File: config.mk
export PLATFORM = ihp-sg13g2
export DESIGN_NAME = la_burst_writer
export DESIGN_NICKNAME = d
export VERILOG_FILES = /design/src/rtl/mem_pkg.sv /design/src/rtl/la_beat_fifo.sv /design/src/rtl/la_burst_writer.sv
export SDC_FILE = /design/constraint.sdc
export NUM_CORES = 2
export LEC_CHECK = 0
export ABC_CLOCK_PERIOD_IN_PS = 4000
export BUFFER_PORTS_ARGS = -buffer_cell sg13g2_buf_1
export CAP_MARGIN = 25
export CORE_ASPECT_RATIO = 0.75
export CORE_MARGIN = 18
export CORE_UTILIZATION = 50
export CTS_CLUSTER_SIZE = 5
export DETAILED_ROUTE_END_ITERATION = 10
export GPL_ROUTABILITY_DRIVEN = 0
export PLACE_DENSITY = 0.8
export SETUP_SLACK_MARGIN = 0.4
export SLEW_MARGIN = 25
export SYNTH_ARGS = -nofsm -noshare
export SYNTH_HDL_FRONTEND = slang
export SYNTH_SLANG_ARGS = --single-unit
File: constraint.sdc
create_clock -name clk_ram_2x -period 4 [get_ports clk_ram_2x]
set_input_delay 0 -clock clk_ram_2x [delete_from_list [all_inputs] [get_ports clk_ram_2x]]
set_output_delay 0 -clock clk_ram_2x [all_outputs]
set_load 0.01 [all_outputs]
File: src/rtl/mem_pkg.sv
// Shared definitions for the DRAM write path: burst geometry, the address
// width and the burst-writer FSM state encoding. The arbiter imports this too.
package mem_pkg;

    localparam int ADDR_W      = 29;
    localparam int BEAT_W      = 128;
    localparam int BURST_BEATS = 4;
    localparam int ADDR_STEP   = 8;

    typedef enum logic [1:0] {
        IDLE  = 2'd0,
        REQ   = 2'd1,
        BURST = 2'd2
    } wr_state_e;

    // Counter increment that sticks at all-ones instead of wrapping to zero.
    function automatic logic [31:0] sat_inc32(input logic [31:0] v);
        return (v == 32'hFFFF_FFFF) ? v : v + 32'd1;
    endfunction

endpackage

File: src/rtl/la_beat_fifo.sv
// Single-clock first-word-fall-through beat buffer. The head entry is always
// presented on head_o, so a consumer can use it in the same cycle it pops.
// A push into a full buffer is accepted when a pop happens in the same cycle.
module la_beat_fifo #(
    parameter int DEPTH  = 32,
    parameter int DATA_W = 128
) (
    input  logic                     clk_i,
    input  logic                     rst_ni,
    input  logic                     flush_i,
    input  logic                     push_i,
    input  logic [DATA_W-1:0]        data_i,
    input  logic                     pop_i,
    output logic [DATA_W-1:0]        head_o,
    output logic [$clog2(DEPTH):0]   count_o,
    output logic                     full_o
);

    localparam int AW = $clog2(DEPTH);

    logic [DATA_W-1:0] mem_q [DEPTH];
    logic [AW-1:0]     wr_ptr_q;
    logic [AW-1:0]     rd_ptr_q;
    logic [AW:0]       count_q;
    logic              do_push;
    logic              do_pop;

    assign full_o  = (count_q == (AW+1)'(DEPTH));
    assign do_pop  = pop_i && (count_q != '0) && !flush_i;
    assign do_push = push_i && (!full_o || do_pop) && !flush_i;
    assign head_o  = mem_q[rd_ptr_q];
    assign count_o = count_q;

    // Beat storage; contents need no reset since occupancy gates every read.
    always_ff @(posedge clk_i) begin
        if (do_push) begin
            mem_q[wr_ptr_q] <= data_i;
        end
    end

    // Pointers and occupancy; flush empties the buffer in one cycle.
    always_ff @(posedge clk_i or negedge rst_ni) begin
        if (!rst_ni) begin
            wr_ptr_q <= '0;
            rd_ptr_q <= '0;
            count_q  <= '0;
        end else if (flush_i) begin
            wr_ptr_q <= '0;
            rd_ptr_q <= '0;
            count_q  <= '0;
        end else begin
            if (do_push) begin
                wr_ptr_q <= wr_ptr_q + AW'(1);
            end
            if (do_pop) begin
                rd_ptr_q <= rd_ptr_q + AW'(1);
            end
            case ({do_push, do_pop})
                2'b10:   count_q <= count_q + (AW+1)'(1);
                2'b01:   count_q <= count_q - (AW+1)'(1);
                default: count_q <= count_q;
            endcase
        end
    end

endmodule

File: src/rtl/la_burst_writer.sv
// Logic-analyser capture writer: buffers 128-bit capture beats and drains
// them to DRAM as fixed 4-beat bursts over a request/ack handshake, stepping
// through a circular address window [base_addr, end_addr].
module la_burst_writer
    import mem_pkg::*;
#(
    parameter int DEPTH       = 32,
    parameter int BURST_BEATS = mem_pkg::BURST_BEATS,
    parameter int ADDR_STEP   = mem_pkg::ADDR_STEP
) (
    input  logic              clk_ram_2x,
    input  logic              rst_n,
    input  logic              arm,
    input  logic              stop,
    input  logic [ADDR_W-1:0] base_addr,
    input  logic [ADDR_W-1:0] end_addr,
    input  logic              in_valid,
    input  logic [BEAT_W-1:0] in_data,
    output logic              wr_en,
    output logic              wr_valid,
    output logic [ADDR_W-1:0] wr_addr,
    output logic [BEAT_W-1:0] wr_data,
    input  logic              wr_ack,
    output logic              capturing,
    output logic              overflow,
    output logic              wrapped,
    output logic [31:0]       burst_count
);

    localparam int CNT_W = $clog2(DEPTH) + 1;
    localparam int BCW   = $clog2(BURST_BEATS) + 1;

    wr_state_e         state_q;
    logic              wr_en_q;
    logic              wr_valid_q;
    logic [ADDR_W-1:0] wr_addr_q;
    logic [ADDR_W-1:0] base_q;
    logic [ADDR_W-1:0] end_q;
    logic              reload_q;
    logic              wrapped_q;
    logic [31:0]       burst_cnt_q;
    logic [BCW-1:0]    beat_q;
    logic [1:0]        rst_sync_q;
    logic              capturing_q;
    logic              capturing_d;
    logic              overflow_q;
    logic              overflow_d;

    logic              run;
    logic              push;
    logic              pop;
    logic              flush;
    logic [BEAT_W-1:0] fifo_head;
    logic [CNT_W-1:0]  fifo_count;
    logic              fifo_full;

    assign run   = rst_sync_q[1];
    assign pop   = ((state_q == REQ) && wr_ack) || (state_q == BURST);
    assign flush = arm && (state_q == IDLE);
    assign push  = capturing_q && in_valid && (!fifo_full || pop);

    la_beat_fifo #(
        .DEPTH  (DEPTH),
        .DATA_W (BEAT_W)
    ) u_fifo (
        .clk_i   (clk_ram_2x),
        .rst_ni  (rst_n),
        .flush_i (flush),
        .push_i  (push),
        .data_i  (in_data),
        .pop_i   (pop),
        .head_o  (fifo_head),
        .count_o (fifo_count),
        .full_o  (fifo_full)
    );

    // Reset release is retimed through two flops before the FSM may start a burst.
    always_ff @(posedge clk_ram_2x or negedge rst_n) begin
        if (!rst_n) begin
            rst_sync_q <= 2'b00;
        end else begin
            rst_sync_q <= {rst_sync_q[0], 1'b1};
        end
    end

    // Capture enable and sticky overflow; stop takes priority over arm.
    always_comb begin
        capturing_d = capturing_q;
        overflow_d  = overflow_q;
        if (capturing_q && in_valid && !push) begin
            overflow_d = 1'b1;
        end
        if (arm) begin
            capturing_d = 1'b1;
            overflow_d  = 1'b0;
        end
        if (stop) begin
            capturing_d = 1'b0;
        end
    end

    // Registers for the capture state computed above.
    always_ff @(posedge clk_ram_2x or negedge rst_n) begin
        if (!rst_n) begin
            capturing_q <= 1'b0;
            overflow_q  <= 1'b0;
        end else begin
            capturing_q <= capturing_d;
            overflow_q  <= overflow_d;
        end
    end

    // Burst FSM with registered handshake outputs, address walk and burst status.
    always_ff @(posedge clk_ram_2x or negedge rst_n) begin
        if (!rst_n) begin
            state_q     <= IDLE;
            wr_en_q     <= 1'b0;
            wr_valid_q  <= 1'b0;
            wr_addr_q   <= '0;
            base_q      <= '0;
            end_q       <= '0;
            reload_q    <= 1'b0;
            wrapped_q   <= 1'b0;
            burst_cnt_q <= '0;
            beat_q      <= '0;
        end else begin
            case (state_q)
                IDLE: begin
                    wr_valid_q <= 1'b0;
                    // A re-arm seen during a burst applies its base here.
                    if (reload_q) begin
                        wr_addr_q <= base_q;
                        reload_q  <= 1'b0;
                    end
                    // Arm in IDLE flushes the buffer, so never start on that cycle.
                    if (run && !arm && (fifo_count >= CNT_W'(BURST_BEATS))) begin
                        state_q <= REQ;
                        wr_en_q <= 1'b1;
                    end
                end
                REQ: begin
                    if (wr_ack) begin
                        state_q    <= BURST;
                        wr_en_q    <= 1'b0;
                        wr_valid_q <= 1'b1;
                        beat_q     <= BCW'(1);
                    end
                end
                BURST: begin
                    if (beat_q == BCW'(BURST_BEATS - 1)) begin
                        state_q     <= IDLE;
                        wr_valid_q  <= 1'b0;
                        burst_cnt_q <= sat_inc32(burst_cnt_q);
                        if (wr_addr_q == end_q) begin
                            wr_addr_q <= base_q;
                            wrapped_q <= 1'b1;
                        end else begin
                            wr_addr_q <= wr_addr_q + ADDR_W'(ADDR_STEP);
                        end
                    end else begin
                        beat_q <= beat_q + BCW'(1);
                    end
                end
                default: begin
                    state_q    <= IDLE;
                    wr_en_q    <= 1'b0;
                    wr_valid_q <= 1'b0;
                end
            endcase

            if (arm) begin
                base_q      <= base_addr;
                end_q       <= end_addr;
                wrapped_q   <= 1'b0;
                burst_cnt_q <= '0;
                if (state_q == IDLE) begin
                    wr_addr_q <= base_addr;
                    reload_q  <= 1'b0;
                end else begin
                    reload_q  <= 1'b1;
                end
            end
        end
    end

    assign wr_en       = wr_en_q;
    assign wr_valid    = wr_valid_q;
    assign wr_addr     = wr_addr_q;
    assign wr_data     = ((state_q == REQ) || (state_q == BURST)) ? fifo_head : '0;
    assign capturing   = capturing_q;
    assign overflow    = overflow_q;
    assign wrapped     = wrapped_q;
    assign burst_count = burst_cnt_q;

endmodule

# After elaboration in Yosys (flattened, before gate mapping)
# Memory sizes are Yosys's and may differ from the RTL's.
# Index checks and enable logic that the tools add are counted.
[totals] reg_bits=148 mem_bits_rw=4096 in_bits=192 output_inout_bits=194 wordCells=119 n_memories=1
[memory_table] name="u_fifo.mem_q" words=32 width=128 rd=1 rd_ports_with_merged_regs=0 wr=1 line_no="la_beat_fifo.sv:21" source="logic [DATA_W-1:0] mem_q [DEPTH];"
[op_classes] addsub=7 magnitude_cmp=1 eq_ne=13 n_mux=43 n_bitwise=1 n_reduce_logical=37
[op_table] operator="29-bit 2-to-1 mux" n=5
[op_table] operator="128-bit 2-to-1 mux" n=1
[op_table] operator="32-bit 2-to-1 mux" n=4
[op_table] operator="29-bit case mux with 2 select lines" n=1
[op_table] operator="32-bit by 1-bit adder with 32-bit output, second input constant" n=1
[op_table] operator="32-bit equality test, second input constant" n=1
[op_table] operator="29-bit by 4-bit adder with 29-bit output, second input constant" n=1
[op_table] operator="29-bit equality test" n=1
[op_table] operator="5-bit 2-to-1 mux" n=4
[op_table] operator="2-bit nonzero test" n=9
[op_table] operator="1-bit 2-to-1 mux" n=17
[op_table] operator="3-bit AND reduction" n=5
[op_table] operator="6-bit case mux with 2 select lines" n=1
[op_table] operator="1-bit logical AND" n=11
[op_table] operator="5-bit by 1-bit adder with 5-bit output, second input constant" n=2
[op_table] operator="2-bit != test, second input constant" n=4
[op_table] operator="6-bit by 1-bit adder with 6-bit output, second input constant" n=1
[op_table] operator="6-bit equality test, second input constant" n=1
[op_table] operator="6-bit by 3-bit >= comparator with 1-bit output, second input constant" n=1
[op_table] operator="2-bit 2-to-1 mux" n=3
[op_table] operator="3-bit 2-to-1 mux" n=2
[op_table] operator="6-bit 2-to-1 mux" n=1
[op_table] operator="2-bit case mux with 3 select lines" n=1
[op_table] operator="3-bit case mux with 2 select lines" n=1
[op_table] operator="other kinds (15)" n=23

# Depth between registers and ports, before layout
[logic_depth] word_depth=11 ltp_mapped=14 depth_no_buf=6

# Hierarchy
# A second synthesis with hierarchy kept.
[unflattened] hier_cells=12517 hier_area_um2=367367.5
[by_module_without_submodules] module="la_beat_fifo" n_inst=1 cells_per_inst=11652 area_per_inst_um2=353474.0 seq_area_each_um2=201441.9
[by_module_without_submodules] module="la_burst_writer" n_inst=1 cells_per_inst=865 area_per_inst_um2=13893.5 seq_area_each_um2=6466.5

# Worst setup path after synthesis
# No wires, ideal clock.
[synth_path] path_kind="register to register" from="reg state_q[1]" to="mem u_fifo.mem_q[0][28]" setup_ps=118 arrival_time_ps=1487 slack_ps=2395 stages_incl_launch_ff=15 n_path_buf=8 cell_sequence="dfrbpq_1 -> buf_8 -> nand3b_1 -> buf_4 -> and3_2 -> buf_4 -> a21o_1 -> buf_8 -> nor4_2 -> buf_8 -> nand2_2 -> buf_8 -> buf_16 -> buf_16 -> mux2_1"
[synth_between] elab_chain_len=10
[synth_lines] element="start: declaration" line_no="la_burst_writer.sv:33" source="wr_state_e state_q;"
[synth_lines] element="start signal: assignment" line_no="la_burst_writer.sv:116" source="state_q <= IDLE;"
[synth_lines] element="start signal: assignment" line_no="la_burst_writer.sv:137" source="state_q <= REQ;"
[synth_lines] element="start signal: assignment" line_no="la_burst_writer.sv:143" source="state_q <= BURST;"
[synth_lines] element="2-bit by 1-bit equality test with 1-bit output" line_no="la_burst_writer.sv:58" source="assign pop = ((state_q == REQ) && wr_ack) || (state_q == BURST);"
[synth_lines] element="1-bit logical AND" line_no="la_burst_writer.sv:58"
[synth_lines] element="1-bit logical OR" line_no="la_burst_writer.sv:58"
[synth_lines] element="1-bit logical AND (2 in series)" line_no="la_beat_fifo.sv:29" source="assign do_pop = pop_i && (count_q != '0) && !flush_i;"
[synth_lines] element="1-bit logical OR" line_no="la_beat_fifo.sv:30" source="assign do_push = push_i && (!full_o || do_pop) && !flush_i;"
[synth_lines] element="1-bit logical AND" line_no="la_beat_fifo.sv:30"
[synth_lines] element="1-bit logical AND *" line_no="la_beat_fifo.sv:30"
[synth_lines] element="1-bit 2-to-1 mux *" line_no="la_beat_fifo.sv:36" source="if (do_push) begin"
[synth_lines] element="1-bit 2-to-1 mux (implied by the code) *" line_no="la_beat_fifo.sv:37" source="mem_q[wr_ptr_q] <= data_i;"
[synth_lines] element="end: declaration" line_no="la_beat_fifo.sv:21"
# Mark *: on every way between the ends. The rest lies on a longest branch, timed or not.

# Worst setup path in the final report
[layout_path] from="reg u_fifo.rd_ptr_q[4]" to="out wr_data[73]"
[layout_between] elab_chain_len=2
[layout_lines] element="start: declaration" line_no="la_beat_fifo.sv:23" source="logic [AW-1:0] rd_ptr_q;"
[layout_lines] element="start signal: assignment" line_no="la_beat_fifo.sv:56" source="rd_ptr_q <= rd_ptr_q + AW'(1);"
[layout_lines] element="memory read 32 x 128 bit"
[layout_lines] element="128-bit 2-to-1 mux" line_no="la_burst_writer.sv:189" source="assign wr_data = ((state_q == REQ) || (state_q == BURST)) ? fifo_head : '0;"
[layout_lines] element="end: declaration" line_no="la_burst_writer.sv:22" source="output logic [BEAT_W-1:0] wr_data,"
# No other way between the ends.

==> flow_summary.ini <==
[pwr]
power_frac_seq = 0.502
p_sw_frac = 0.169
p_sw_mw = 20.6
irDropWorstVdd_mv = 8.00
p_int_mw = 102
p_per_area_nw_per_um2 = 275
p_comb_frac = 0.066
power_frac_clock = 0.432
p_leak_nw = 22300

[route]
drt-initial-drc-count = 7116
detail-route-antenna-nets = 0
wl_metal3_um = 382000
wl_per_cell_um = 42.0
routed-via-count = 123450
drt_first_pass_iters = 5
wl_um = 816000
top_layer = Metal5
wl_metal2_um = 408000
drcViolationCount = 0
dr_wl_metal4_um = 25300
viasPerCell = 6.35

[timing]
worst_slew_pin_slew_ns = 1.37
rsz0062_at_grt = no
hold_ws_ns = 0.191
fmax_mhz = 301
slew_viol_final = 0
drv_fanout = 8
period_share = 0.830
setup-violations-final = 0
hold_violations = 0
slew_headroom = 0.453
fin_crit_ns = 3.32
fin_setup_tns_ns = 0
skew_ns = 0.0278

[outcome]
status = complete, but fails checks
violations = fanout limit

[cts]
clk_path_buf_depth = 4
cts_tree = done
clk_latency_ns = 0.55
cts_sinks = 4244
clockRootBuffer = buf_16
clk_pin_slew_ns = 0.02
numCtsBuffers = 986
htree_levels = 7

[synth]
synth_area_per_cell_um2 = 28.5
synth.top_cell.area_share = 0.561
ys_types = 37
syn-cell-area_um2 = 371000
synth_cells = 13006
synthTopCellsByArea = dfrbpq_1, mux2_1, mux4_1, buf_16, buf_1
yosysTopAreaCell = dfrbpq_1
synthTopCellsByCount = mux2_1, dfrbpq_1, mux4_1, buf_1, buf_16
ys_ff_latch = 4244
yosysWarnings = 1
synth_seq_area_share = 0.561
yosysMostFrequentCell = mux2_1
synth_ff_type = dfrbpq_1

[setup_path]
worst_ep_arrival_time_ns = 3.32
worstRegToRegCells = 9
timing.rr.start = state_q[0]$_DFFE_PN0P_
cp_cell_sequence = inv_1, buf_4, buf_1, buf_2, buf_1, a21oi_1, a221oi_1, a21o_1, buf_1
cp-end-kind = primary output
cp_common_cell = buf_1
startpoint_type = flop
critPathKind = reg -> out
cpMaxStageDelayCell = buf_1
r2r_slack_ns = 0.69
max_stage_delay_ns = 0.47
critical_path_required_ns = 4.00
worstPathMaxFanout = 8
rr_endpoint = u_fifo.mem_q[5][2]$_DFFE_PP_

[hold_path]
hold_end = u_fifo.mem_q[21][99]$_DFFE_PP_
holdPathStages = 3
worstHoldStart = in_data[99]
hp-class = in -> reg

[global_route]
grt_pass1_wl_um = 1160000
grt_pass1_vias = 131945
antenna_found_initial = 40
grt_max_degree = 17
grt_use_total = 0.125
grt_overflow = 0

[run]
drv_cap = 0

[layout]
final_nets = 19578
drive_above_1_share = 0.0735
seqCellArea_um2 = 208000
area_growth_pct = 19.9
filler_cell_count = 32796
utilization = 0.601
multi_input_area_um2 = 134000

[die]
die_area_um2 = 805000
die_h_um = 782
initial_utilization = 0.501
coreArea_um2 = 740000
io_pins = 386
fp-row-count = 197
taps = 0
die_x_um = 1030

[placed_design]
hpwlAfterDp_um = 590000
portBuffers = 385
[registers in the layout, indices dropped and copies added, names as in the netlist]
name / count
u_fifo.mem_q: 4096
end_q: 29
wrapped: 1
base_q: 29
u_fifo.wr_ptr_q: 5
wr_valid: 1
capturing: 1
u_fifo.count_o: 6
overflow: 1
reload_q: 1
burst_count: 32
state_q: 2
wr_en: 1
u_fifo.rd_ptr_q: 5
beat_q: 3
rst_sync_q: 2
wr_addr: 29
[kinds of logic (layout without fill, tap and decap cells)]
| family | after synthesis | after routing | share of synthesized area |
|---|---|---|---|
| buffers and inverters | 1702 | 4032 | 0.0781 |
| AND/OR/NAND/NOR | 702 | 702 | 0.0165 |
| multiplexers | 5369 | 5369 | 0.315 |
| AO/OA/AOI/OAI | 900 | 900 | 0.0256 |
| flip-flops | 4244 | 4244 | 0.561 |
| XOR/XNOR | 88 | 88 | 0.00345 |
| other | 1 | 4103 | 0.0000196 |
[per-layer routing]
layer / GRT usage / up-vias
Metal4: 0.00382 / 57
Metal1: - / 60863
Metal3: 0.214 / 2877
Metal2: 0.287 / 59653
Metal5: 0 / -
[worst max path at each step]
stage	cells after the start	to	slack [ns]	startpoint
finish	9	wr_data[73]	0.68	u_fifo.rd_ptr_q[4]$_DFFE_PN0P_
floorplan	14	u_fifo.mem_q[0][28]$_DFFE_PP_	2.40	state_q[1]$_DFFE_PN0P_
global placement	9	u_fifo.mem_q[6][76]$_DFFE_PP_	0.83	state_q[0]$_DFFE_PN0P_
CTS	12	wr_data[73]	0.30	u_fifo.rd_ptr_q[1]$_DFFE_PN0P_
detailed placement	9	u_fifo.mem_q[5][102]$_DFFE_PP_	0.77	state_q[0]$_DFFE_PN0P_
global route	12	wr_data[117]	0.40	u_fifo.rd_ptr_q[1]$_DFFE_PN0P_
[cell usage in the layout, fill, tap and decap left out, drive strengths merged, types with 20 or more instances in the layout]
cell | synthesis | routed
mux2 | 4397 | 4397
dfrbpq | 4244 | 4244
tiehi | 1 | 4097
buf | 1551 | 3493
mux4 | 972 | 972
dlygate4sd3 | 0 | 387
a21oi | 251 | 251
a22oi | 246 | 246
o21ai | 212 | 212
nor2 | 193 | 193
nand2 | 161 | 161
inv | 151 | 152
a221oi | 111 | 111
nand2b | 96 | 96
a21o | 80 | 80
nor2b | 48 | 48
xnor2 | 45 | 45
xor2 | 43 | 43
nor3 | 41 | 41
and2 | 41 | 41
nand3 | 34 | 34
nor4 | 24 | 24
or2 | 20 | 20
[power by group through the flow]
stage	clock, mW	sequential (mW)	combinational, mW
2_1_floorplan	0	61.4	5.60
3_3_place_gp	0	61.8	7.50
3_5_place_dp	0	61.8	7.57
4_1_cts	52.7	61.4	7.94
5_1_grt	54.4	61.6	8.68
6_report	52.9	61.5	8.05
[layout make-up]
| cell class | count | area share |
|---|---|---|
| flip-flops and latches | 4244 | 0.468 |
| clock buffers | 1033 | 0.105 |
| repair buffers | 2847 | 0.0570 |
| inverters | 151 | 0.00187 |
| clock inverters | 1 | 0.0000122 |
| multi-input cells | 7059 | 0.301 |
| diodes | 6 | 0.0000735 |
| tie cells | 4097 | 0.0669 |
[stage by stage]
| step | area [um^2] | std cells | worst slack (ns) | total power, mW |
|---|---|---|---|---|
| 2_1_floorplan | 400000 | 17102 | 2.40 | 67.0 |
| 3_3_place_gp | 391000 | 18011 | 0.826 | 69.3 |
| 3_5_place_dp | 391000 | 18011 | 0.768 | 69.4 |
| 4_1_cts | 444000 | 19432 | 0.299 | 122 |
| 5_1_grt | 444000 | 19433 | 0.403 | 125 |
| 6_report | 444000 | 19438 | 0.679 | 122 |
[critical path: cells and delay by family (launching register included)]
family	cells	cell delay [ns]
flip-flops	1	0.29
buffers and inverters	6	1.76
AO/OA/AOI/OAI	3	0.70
[what timing repair did]
item                       4_1_cts  5_1_grt
setup endpoints to repair       62       67
resized for setup               20       26
pin swaps                        0        4
hold buffers                   387        0
setup buffers                    0        0
hold endpoints to repair      3557        0
No activity file was read; power rests on OpenSTA's default activity.
